**src/rtl/pipe_stage_skid.sv**
```systemverilog
// Pipeline stage register with a 2-entry skid buffer and valid/ready on both
// sides. Upstream ready is registered, so there is no combinational path from
// m_ready_i to s_ready_o. A flush empties the stage and drives DEFAULT.
module pipe_stage_skid #(
  parameter int              DW      = 32,
  parameter logic [DW-1:0]   DEFAULT = {DW{1'b0}}
) (
  input  logic          clk,
  input  logic          rst,
  input  logic          flush_i,
  input  logic          s_valid_i,
  output logic          s_ready_o,
  input  logic [DW-1:0] s_data_i,
  output logic          m_valid_o,
  input  logic          m_ready_i,
  output logic [DW-1:0] m_data_o,
  output logic [1:0]    count_o,
  output logic          drop_o
);

  typedef enum logic [1:0] {EMPTY = 2'd0, FULL = 2'd1, SKID = 2'd2} state_t;

  state_t        r_state, w_state_nx;
  logic [DW-1:0] r_main, w_main_nx;
  logic [DW-1:0] r_skid, w_skid_nx;
  logic          r_ready;
  logic          r_drop;
  logic          w_in, w_out, w_drop_nx;

  // Handshakes as seen at the coming edge.
  assign w_in  = s_valid_i & r_ready;
  assign w_out = (r_state != EMPTY) & m_ready_i;

  // Main always holds DEFAULT while empty, so the output needs no mux.
  assign m_valid_o = (r_state != EMPTY);
  assign m_data_o  = r_main;
  assign s_ready_o = r_ready;
  assign drop_o    = r_drop;

  // Occupancy straight from the state encoding.
  always_comb begin
    count_o = 2'd0;
    case (r_state)
      FULL:    count_o = 2'd1;
      SKID:    count_o = 2'd2;
      default: count_o = 2'd0;
    endcase
  end

  // Next-state and next-payload selection; flush overrides every transfer.
  always_comb begin
    w_state_nx = r_state;
    w_main_nx  = r_main;
    w_skid_nx  = r_skid;
    w_drop_nx  = 1'b0;
    if (flush_i) begin
      w_state_nx = EMPTY;
      w_main_nx  = DEFAULT;
      w_skid_nx  = DEFAULT;
      w_drop_nx  = (r_state != EMPTY) | w_in;
    end else begin
      case (r_state)
        EMPTY: begin
          if (w_in) begin
            w_main_nx  = s_data_i;
            w_state_nx = FULL;
          end
        end
        FULL: begin
          if (w_in && w_out) begin
            w_main_nx = s_data_i;
          end else if (w_in) begin
            w_skid_nx  = s_data_i;
            w_state_nx = SKID;
          end else if (w_out) begin
            w_main_nx  = DEFAULT;
            w_state_nx = EMPTY;
          end
        end
        SKID: begin
          // Ready is low here, so only the drain side can move.
          if (w_out) begin
            w_main_nx  = r_skid;
            w_skid_nx  = DEFAULT;
            w_state_nx = FULL;
          end
        end
        default: begin
          w_state_nx = EMPTY;
          w_main_nx  = DEFAULT;
          w_skid_nx  = DEFAULT;
        end
      endcase
    end
  end

  // State, payload, registered ready and drop pulse.
  always_ff @(posedge clk or posedge rst) begin
    if (rst) begin
      r_state <= EMPTY;
      r_main  <= DEFAULT;
      r_skid  <= DEFAULT;
      r_ready <= 1'b1;
      r_drop  <= 1'b0;
    end else begin
      r_state <= w_state_nx;
      r_main  <= w_main_nx;
      r_skid  <= w_skid_nx;
      r_ready <= (w_state_nx != SKID);
      r_drop  <= w_drop_nx;
    end
  end

endmodule

```
**config.mk**
```make
export PLATFORM = asap7
export DESIGN_NAME = pipe_stage_skid
export DESIGN_NICKNAME = d
export VERILOG_FILES = /design/src/rtl/pipe_stage_skid.sv
export SDC_FILE = /design/constraint.sdc
export NUM_CORES = 1
export LEC_CHECK = 0
export ABC_CLOCK_PERIOD_IN_PS = 330
export BUFFER_PORTS_ARGS = -buffer_cell BUFx4_ASAP7_75t_R
export CAP_MARGIN = 20
export CORE_MARGIN = 1.5
export CORE_UTILIZATION = 57
export CORNER = TC
export DETAILED_ROUTE_END_ITERATION = 7
export PLACE_DENSITY_LB_ADDON = 0.05
export SYNTH_ARGS = -nofsm -noshare
export SYNTH_HDL_FRONTEND = slang
export SYNTH_SLANG_ARGS = --single-unit
```
**constraint.sdc**
```tcl
# times in ps, capacitances in fF
create_clock -name clk -period 330 [get_ports clk]
set_input_delay 33 -clock clk [delete_from_list [all_inputs] [get_ports clk]]
set_output_delay 33 -clock clk [all_outputs]
set_load 1 [all_outputs]
```
# == Word-level counts from Yosys, hierarchy flattened ==
# Index checks and enable logic that the tools add are counted.
# word_totals
in_bits,37
register_bits,68
# classes
n_reduce_logical,5
n_bitwise,3
eq_ne,10
mux,19
# ops
operator,n
$mux 32,8
$pmux 32 s3,2
$mux 2,6
$ne 3x3->1 const B,4
$ne 4x4->1 const B,2
$reduce_and 4->1,2
$pmux 2 s3,1
$ne 2x2->1 const B,2
$pmux 2 s2,1
$and 1x1->1,2
$eq 2x1->1 const B,1
$eq 2x2->1 const B,1
$logic_not 2->1,1
$reduce_bool 2->1,1
$logic_and 1x1->1,1
$mux 1,1
$or 1x1->1,1

# == Depth between registers and ports, before layout ==
# Gate-level depths: netlist of the first run.
# depth
ltp_word,8
depth_mapped,6
depth_no_buf,5

# == Worst setup path before layout of the first run ==
# No wires, ideal clock.
# synth_path
kind,register to register
startpoint,register r_state[0]
endpoint,register r_main[10] (netlist: m_data_o[10])
arrival_time_ps,220.6
path_buffers,1
path_slack_ps,90.5
stages_incl_launch_ff,6
period_less_slack_ps,239.5
cell_sequence,DFFASRHQNx1 > INVx1 > AND5x1 > BUFx3 > AO22x1 > AO22x2
# synth_between
elab_chain_len,6
word_cells_on_any_way,14
classes_between,eq/ne: 6; mux: 3; bitwise: 1; reduce/logical: 4
# synth_lines
element,line,rtl
start: declaration,23,"state_t r_state, w_state_nx;"
start signal: assignment,106,r_state <= w_state_nx;
$reduce_bool 2->1,32,assign w_out = (r_state != EMPTY) & m_ready_i;
$and 1x1->1,32,
$logic_and 1x1->1,70,if (w_in && w_out) begin
$mux 32,70,
$pmux 32 s3,62,case (r_state)
$mux 32,56,if (flush_i) begin
end signal: assignment,107,r_main <= w_main_nx;
end: declaration,24,"logic [DW-1:0] r_main, w_main_nx;"
# Parallel ways exist; a longest one is shown, timed or not.
# A chain may end at the register's enable or synchronous reset.

# == Worst setup path after layout of the first run ==
# layout_path
startpoint,register r_state[0]
endpoint,output count_o[1]
# layout_between
elab_chain_len,2
word_cells_on_any_way,3
classes_between,eq/ne: 2; mux: 1
# layout_lines
element,line,rtl
$eq 2x2->1 or $eq 2x1->1 (tied branches),43,case (r_state)
$pmux 2 s2 (*),43,
end: declaration,17,"output logic [1:0] count_o,"
# Every way passes the cells marked *; elsewhere a longest branch is shown, timed or not.

==> results of run 1 <==
## worst register-to-register path, stage by stage, from the launching register on
cell and delay (ps):
DFFASRHQNx1 94, BUFx3 54, AND3x1 35, BUFx3 47, AND3x1 38, AO21x2 18
## worst paths after layout
check / from / end / slack, ps / cells past startpoint
max: r_state[0] / count_o[1] / 28 / 4
min reg2reg: m_data_o[11] / m_data_o[11] / 68 / 2
min in group clk: flush_i / r_state[0] / 15 / 4
max in group asynchronous: rst / r_skid[14] / 223 / 4
max reg2reg: r_state[1] / r_skid[20] / 29 / 5
min: rst / m_data_o[5] / 9 / 3
## cell type report
| cell class | instances | share of cell area [%] |
|---|---|---|
| inverter | 41 | 2.58 |
| clock inverter | 5 | 0.569 |
| clock buffer | 11 | 1.44 |
| timing repair buffer | 123 | 16.0 |
| sequential | 68 | 36.0 |
| tie | 68 | 4.15 |
| tap | 72 | 2.93 |
| multi-input combinational | 257 | 36.4 |
## metrics by stage
step	hold slack, ps	instances	setup slack [ps]
2_1_floorplan	32.2	467	36.7
3_3_place_gp	62.5	593	42.9
3_5_place_dp	62.3	593	35.9
4_1_cts	0.0452	612	30.3
5_1_grt	7.37	645	13.7
6_report	9.04	645	28.3
## power by group
| group | switching, W | internal, W | leakage (nW) |
|---|---|---|---|
| Combinational | 0.0000672 | 0.0000700 | 39.8 |
| Clock | 0.0000953 | 0.0000572 | 1.62 |
| Sequential | 0.00000778 | 0.000170 | 10.1 |
| Total | 0.000170 | 0.000297 | 51.5 |
## cells in the final DEF (no fill, tap or decap), drive strengths merged
cell and n:
AND2 6, AND3 34, AND5 1, AO21 67
AO22 54, AO32 4, AOI21 2, BUF 134
DFFASRHQN 68, INV 46, NAND2 9, NOR2 65
NOR3 1, OA21 9, OA211 1, OR2 1
OR3 2, TIEHI 68, XNOR2 1
## layer usage
metal  global-route usage (%)  up-vias
M4                       2.94       57
M6                          0        0
M1                          -     1636
M7                          0        -
M2                       19.8     2365
M5                       2.46        0
M3                       17.8      287
## kinds of logic after synthesis
| logic type | after synthesis |
|---|---|
| XOR/XNOR | 1 |
| buffers and inverters | 74 |
| flip-flops | 68 |
| AND/OR/NAND/NOR | 119 |
| other | 1 |
| AO/OA/AOI/OAI | 137 |
## flip-flops by register name (all words and copies together), names as in the netlist
signal	count
drop_o	1
m_data_o	32
r_skid	32
r_state	2
s_ready_o	1
==> impl_metrics.json, run 1 <==
{
  "regArea_um2": 25.8,
  "synth_area_leaders": "DFFASRHQNx1 45%, NOR2x1 9.8%, AO21x1 7.3%",
  "finalWeightedCongestion": 0.516,
  "ys.flop_type": "DFFASRHQNx1",
  "fin_setup_tns_ps": 0,
  "postCtsHoldBufs": 3,
  "dp_hpwl_um": 799,
  "power_w": 0.000467,
  "crit_type": "reg2out",
  "crit_buf_inv": 3,
  "firstDrtPassIters": 3,
  "synth_top_area_share_pct": 44.9,
  "period_needed_ps": 302,
  "coreArea_um2": 97.1,
  "clock-sinks": 68,
  "max_freq_ghz": 3.31,
  "grt_pass1_vias": 3936,
  "clk-insertion-delay-late_ps": 66,
  "dr_wl_m4_um": 113,
  "critPathMaxStageDelay_ps": 84,
  "p_leak_nw": 51.5,
  "fin_skew_ps": 6.63,
  "vias": 4345,
  "synth.ff_latch_count": 68,
  "synth_compound_area_share_pct": 26.7,
  "grt.overflow.total": 0,
  "final_max_slew_viol_count": 0,
  "postLayoutCellArea_um2": 71.7,
  "clock_path_buffers": 2,
  "synthCells": 400,
  "finish.utilization_pct": 73.8,
  "required_ps": 297,
  "path_delay_family": "buffers and inverters",
  "rsz0062_at_grt": "no",
  "ys_warn_count": 1,
  "async_flop_share_pct": 100,
  "synth_fa_ha_area_share_pct": 0,
  "wirelength_m2_um": 434,
  "start_util_pct": 59.1,
  "worstSetupStartpointType": "flip-flop",
  "synth-simple-area-share_pct": 18.4,
  "grt_pass1_wl_um": 1930,
  "seq_area_frac_synth_pct": 44.9,
  "status": "finished, final reports clean",
  "ir_drop_mv": 2.53,
  "finalHoldViolations": 0,
  "cts_tree": "done",
  "synth_comb_area_leader": "compound AO/OA/AOI/OAI gates",
  "drt-total-wl_um": 1210,
  "viasPerCell": 6.74,
  "clk_pin_slew_ps": 40,
  "highest_layer": "M5",
  "power_density_nw_per_um2": 6520,
  "hp-class": "in2async",
  "drive_gt1_share_pct": 36.0,
  "wl_per_cell_um": 1.87,
  "synth_common_cells": "68 x DFFASRHQNx1, 64 x NOR2x1, 48 x AO21x1",
  "cts_resized": 0,
  "post-synth-top-area-cell": "DFFASRHQNx1",
  "ant_nets": 0,
  "cts_setup_buffers": 0,
  "cts_buffers": 9,
  "place_area_um2": 67.6,
  "grt_use_total_pct": 8.79,
  "maxCapViolCount": 0,
  "ys_types": 28,
  "cts_root_buf": "BUFx2",
  "drt_iter0_markers": 117,
  "worst_pin_slew_ps": 160,
  "cp_slowest_cell": "DFFASRHQNx1",
  "area_growth_pct": 24.9,
  "drc": 0,
  "fin_crit_sh_pct": 91.4,
  "final_nets": 605,
  "syn_avg_cell_area_um2": 0.143,
  "m3_length_um": 614,
  "synth.most_common_cell": "DFFASRHQNx1",
  "max_slew_margin_pct": 50.0,
  "antennaDiodeCount": 0,
  "port_buffers": 73,
  "cp.arrival_ps": 269,
  "cts_max_level": 3,
  "die_w_um": 13.0,
  "cp-end-kind": "primary output",
  "synth-xor-area-share_pct": 0.279,
  "multi_input_area_um2": 26.1,
  "die_y_um": 13.0,
  "synth.cell_area_um2": 57.4,
  "placementRows": 36,
  "grt_max_degree": 49,
  "n_fill_cell": 504,
  "ios": 74,
  "cp_max_fo": 30,
  "final-setup-viol-count": 0,
  "crit_chain": "BUFx3, NAND2x1, INVx1, BUFx4",
  "die_area_um2": 170
}
(Power assumes the default switching activity.)
==> run 2: changes to the inputs <==
- CORE_UTILIZATION: 57 -> 45
==> run 2 against run 1 <==
- the flow now finishes with violations (hold timing)
- sequential share of layout area grew 0.82 points
- maximum frequency increased by 9.7%
- total power increased by 4.9%
- combinational power decreased by 4%
- global-route usage down 1.1 points
- final cell count down 3.4%
- clock power increased by 18%
- critical endpoint unchanged
- largest cell class unchanged
==> impl_metrics.json, run 2 (same netlist as run 1, synthesis figures left out) <==
{
  "die_area_um2": 204,
  "clock_path_buffers": 2,
  "max_freq_ghz": 3.64,
  "drt-total-wl_um": 1270,
  "hp-class": "in2async",
  "grt_max_degree": 39,
  "required_ps": 297,
  "cts_resized": 0,
  "ir_drop_mv": 3.56,
  "grt_use_total_pct": 7.65,
  "cts_tree": "done",
  "layout_commonest_cell": "BUFx4",
  "grt.overflow.total": 0,
  "ant_nets": 0,
  "port_buffers": 73,
  "clk-insertion-delay-late_ps": 62,
  "dr_wl_m4_um": 116,
  "antennaDiodeCount": 0,
  "status": "complete, but fails checks",
  "worst_r2r_path_depth": 6,
  "final-setup-viol-count": 0,
  "fin_setup_tns_ps": 0,
  "finalHoldViolations": 1,
  "placementRows": 41,
  "p_leak_nw": 50.4,
  "power_density_nw_per_um2": 6990,
  "cts_root_buf": "BUFx4",
  "clk_pin_slew_ps": 21,
  "finalWeightedCongestion": 0.518,
  "die_w_um": 14.3,
  "firstDrtPassIters": 3,
  "cts_buffers": 9,
  "die_y_um": 14.3,
  "final_cell_mix": "82 x BUFx4, 68 x DFFASRHQNx1, 68 x TIEHIx1",
  "clock-sinks": 68,
  "cp_max_fo": 9,
  "ios": 74,
  "crit_type": "reg2out",
  "cts_setup_buffers": 0,
  "grt_pass1_vias": 3858,
  "n_fill_cell": 701,
  "wirelength_m2_um": 519,
  "m3_length_um": 581,
  "max_slew_margin_pct": 58.6,
  "drt_iter0_markers": 107,
  "fin_crit_sh_pct": 83.3,
  "rsz0062_at_grt": "no",
  "fin_cells": 623,
  "cp-end-kind": "primary output",
  "worstSetupStartpointType": "flip-flop",
  "dp_hpwl_um": 851,
  "start_util_pct": 46.2,
  "cp.arrival_ps": 242,
  "vias": 4231,
  "final_nets": 573,
  "hold_ws_ps": -0.696,
  "drc": 0,
  "drive_gt1_share_pct": 32.2,
  "failed_checks": "hold timing",
  "area_growth_pct": 22.2,
  "viasPerCell": 6.79,
  "period_needed_ps": 275,
  "postCtsHoldBufs": 1,
  "dp.cells": 606,
  "maxCapViolCount": 0,
  "grt_pass1_wl_um": 2030,
  "final_max_slew_viol_count": 0,
  "coreArea_um2": 124,
  "wl_per_cell_um": 2.04,
  "cts_max_level": 3,
  "fin_skew_ps": 3.36,
  "worst_pin_slew_ps": 133
}
run 2: power by group:
| part | internal, W | total [W] | switching (W) |
|---|---|---|---|
| combinational | 0.0000654 | 0.000132 | 0.0000664 |
| sequential | 0.000171 | 0.000179 | 0.00000788 |
| clock | 0.0000959 | 0.000180 | 0.0000837 |
| total | 0.000332 | 0.000490 | 0.000158 |
run 2: critical path, cell delays in order, from the launching register on:
cell and delay (ps):
DFFASRHQNx1 81, BUFx3 39, NAND2x1 15, INVx1 15, BUFx4 29
run 2: cell type report:
| cell class | count | area, um^2 | share of cell area [%] |
|---|---|---|---|
| multi-input cells | 257 | 26.1 | 37.2 |
| flip-flops and latches | 68 | 25.8 | 36.8 |
| repair buffers | 91 | 9.24 | 13.2 |
| tie cells | 68 | 2.97 | 4.24 |
| well taps | 82 | 2.39 | 3.41 |
| inverters | 41 | 1.85 | 2.64 |
| clock buffers | 16 | 1.79 | 2.56 |
run 2: routing by layer:
metal | GRT usage (%) | up-vias | part of all wire (%)
M6 | 0 | 0 | 0
M7 | 0 | - | 0
M2 | 18.5 | 2346 | 41
M4 | 2.24 | 48 | 9.1
M1 | - | 1572 | -
M3 | 13.7 | 265 | 46
M5 | 3.27 | 0 | 4.0
run 2: final timing paths:
check / startpoint / end / slack, ps
max: r_state[0] / count_o[1] / 55
min in group clk: s_data_i[9] / r_skid[9] / 9
max reg2reg: r_state[1] / m_data_o[19] / 59
min reg2reg: m_data_o[2] / m_data_o[2] / 70
min: rst / m_data_o[22] / -0.7
max in group asynchronous: rst / m_data_o[16] / 235
run 2: through the flow:
step | setup slack (ps) | total power, W | utilization [%] | instance area (um^2)
floorplan | 36.7 | 0.000273 | - | 60.3
global placement | 69.6 | 0.000315 | 54.9 | 68.2
detailed placement | 66.5 | 0.000316 | 54.9 | 68.2
CTS | 53.1 | 0.000494 | 56.4 | 70.1
global route | 43.0 | 0.000510 | 56.4 | 70.1
finish | 55.1 | 0.000490 | 56.4 | 70.1
==> run 3: changes to the inputs <==
- ABC_AREA: unset -> 1
- ABC_CLOCK_PERIOD_IN_PS: 330 -> 290
- clock period: 330 -> 290 ps (I/O delays scaled with it)
==> run 3 against run 2 <==
- the run now ends clean
- clock skew grew 0.43 ps
- worst hold slack gained 12 ps
- synthesized cell count grew 32%
- sequential share of layout area shrank 5.8 points
- sequential cell count is the same
- synthesized area grew 20%
- combinational power grew 77%
- critical path depth grew 3
- clock-buffer cell count shrank 1
- clock power grew 6%
- register-to-register slack lost 53 ps
- final cell count grew 23%
- highest routed layer unchanged
==> impl_metrics.json, run 3 <==
{
  "synthCells": 529,
  "final_nets": 708,
  "wl_per_cell_um": 1.96,
  "post-synth-top-area-cell": "DFFASRHQNx1",
  "n_fill_cell": 871,
  "period_needed_ps": 283,
  "ios": 74,
  "maxCapViolCount": 0,
  "placementRows": 45,
  "grt_use_total_pct": 8.09,
  "synth_common_cells": "128 x OAI21x1, 98 x INVx1, 68 x DFFASRHQNx1",
  "drc": 0,
  "ys.flop_type": "DFFASRHQNx1",
  "start_util_pct": 46.0,
  "wirelength_m2_um": 603,
  "drt_iter0_markers": 74,
  "cp-end-kind": "flip-flop",
  "cp_slowest_cell": "DFFASRHQNx1",
  "clk-insertion-delay-late_ps": 63,
  "m3_length_um": 727,
  "clock-sinks": 68,
  "timing.reg2reg.setup_slack_ps": 7,
  "drive_gt1_share_pct": 19.4,
  "grt_max_degree": 35,
  "power_density_nw_per_um2": 7670,
  "synth.cell_area_um2": 68.9,
  "synth.most_common_cell": "OAI21x1",
  "synth.ff_latch_count": 68,
  "dp_hpwl_um": 1060,
  "fin_crit_sh_pct": 97.8,
  "critPathMaxStageDelay_ps": 74,
  "cts_max_level": 3,
  "port_buffers": 73,
  "ir_drop_mv": 2.07,
  "hp-class": "in2reg",
  "clock_path_buffers": 2,
  "clk_pin_slew_ps": 22,
  "finalHoldViolations": 0,
  "crit_path_frequent_cell": "BUFx3",
  "status": "finished, final reports clean",
  "seq_area_frac_synth_pct": 37.4,
  "grt_pass1_wl_um": 2380,
  "cts_tree": "done",
  "syn_avg_cell_area_um2": 0.130,
  "worstSetupStartpointType": "flip-flop",
  "drt-total-wl_um": 1500,
  "rsz0062_at_grt": "yes",
  "final_cell_mix": "128 x OAI21x1, 96 x INVx1, 81 x BUFx4",
  "cp.arrival_ps": 327,
  "antennaDiodeCount": 0,
  "finish.utilization_pct": 55.7,
  "ys_warn_count": 1,
  "coreArea_um2": 150,
  "ys_types": 28,
  "layout_commonest_cell": "OAI21x1",
  "grt_pass1_vias": 4639,
  "fin_cells": 766,
  "cp_max_fo": 14,
  "p_leak_nw": 60.6,
  "worst_pin_slew_ps": 139,
  "die_area_um2": 236,
  "die_y_um": 15.4,
  "required_ps": 333,
  "firstDrtPassIters": 3,
  "final_max_slew_viol_count": 0,
  "synth_top_area_share_pct": 37.4,
  "postLayoutCellArea_um2": 83.3,
  "final-setup-viol-count": 0,
  "max_slew_margin_pct": 56.4,
  "crit_chain": "BUFx3, BUFx3, XOR2x2, NAND2x1, NAND3x1, BUFx6f, OAI21x1",
  "place_area_um2": 80.8,
  "viasPerCell": 6.48,
  "cts_root_buf": "BUFx4",
  "vias": 4967,
  "synth_area_leaders": "DFFASRHQNx1 37%, OAI21x1 22%, NOR2x1 7.4%",
  "grt.overflow.total": 0,
  "ant_nets": 0,
  "async_flop_share_pct": 100,
  "fin_skew_ps": 3.79,
  "dp.cells": 743,
  "crit_type": "reg2reg",
  "die_w_um": 15.4,
  "area_growth_pct": 20.9,
  "cts_buffers": 9,
  "dr_wl_m4_um": 116,
  "max_freq_ghz": 3.53,
  "finalWeightedCongestion": 0.530
}
-- run 3: changes by cell type in the layout (fill, tap and decap cells not counted), sizes merged, moves of 10 or more --
cell / before / now
OR3: 2 / 26
OAI22: 0 / 26
NAND2: 9 / 46
NAND3: 0 / 13
AND3: 34 / 6
OAI21: 0 / 128
AO22: 54 / 0
AO21: 67 / 2
BUF: 107 / 117
INV: 41 / 103
-- run 3: kinds of logic (layout without fill, tap and decap cells) --
family                 after synthesis  after routing  synth area share [%]
flip-flops                          68             68                  37.4
other                                1             68                0.0635
buffers and inverters              140            220                  12.0
AND/OR/NAND/NOR                    154            154                  21.3
AO/OA/AOI/OAI                      165            165                  28.9
XOR/XNOR                             1              1                 0.233
-- run 3: critical path: cells and delay by family, from the launching register on --
kind                      cells  cell delay [ps]
DFF                           1               74
buffers and inverters         3               84
xor gates and xnor gates      1               26
and+or+nand+nor               2               57
AOI/OAI and AO/OA             1               16
-- run 3: stage by stage --
stage / hold slack (ps) / setup WS [ps] / power [W] / TNS (ps)
global route: 7.57 / -1.85 / 0.000666 / -1.85
detailed placement: 65.5 / -9.69 / 0.000452 / -49.1
global placement: 65.1 / -3.09 / 0.000451 / -16.4
floorplan: 52.7 / 0.708 / 0.000391 / 0
finish: 11.4 / 6.52 / 0.000639 / 0
CTS: 9.17 / 0.296 / 0.000644 / 0
-- run 3: layout make-up --
type	instances	area (um^2)	area share, %
tie	68	2.97	3.57
clock inverter	1	0.0729	0.0875
timing repair buffer	102	10.9	13.0
clock buffer	15	1.56	1.87
sequential	68	25.8	30.9
inverter	102	4.67	5.60
multi-input combinational	320	34.8	41.7
tap	90	2.62	3.15
-- run 3: worst paths after layout --
| check | startpoint | end | depth (start not counted) |
|---|---|---|---|
| setup / recovery | r_state[1] | m_data_o[9] | 7 |
| setup reg to reg | r_state[1] | m_data_o[9] | 7 |
| hold / removal | s_data_i[17] | r_skid[17] | 4 |
| hold reg to reg | m_data_o[0] | m_data_o[0] | 3 |
| max in group asynchronous | rst | r_skid[8] | 4 |
| min in group asynchronous | rst | m_data_o[2] | 3 |
-- run 3: timing repair --
action | in CTS | in global routing
resized for setup | 5 | 2
endpoints found under the setup margin | 8 | 2
setup buffers | 5 | 1
endpoints found under the hold margin | 13 | 0
hold buffers | 1 | 0
-- run 3: per-layer routing --
metal	share of wire, %	GRT usage (%)	vias up
M7	0	0	-
M1	-	-	1902
M4	7.7	2.19	51
M6	0	0	0
M5	3.5	2.55	0
M3	48	16.1	223
M2	40	18.5	2791
-- run 3: where the power goes --
part / leakage (nW) / switching, W / internal [W] / total, W
registers: 10.2 / 0.00000963 / 0.000205 / 0.000215
logic: 48.4 / 0.000146 / 0.0000884 / 0.000234
clock network: 1.90 / 0.0000965 / 0.0000933 / 0.000190
total: 60.6 / 0.000252 / 0.000387 / 0.000639
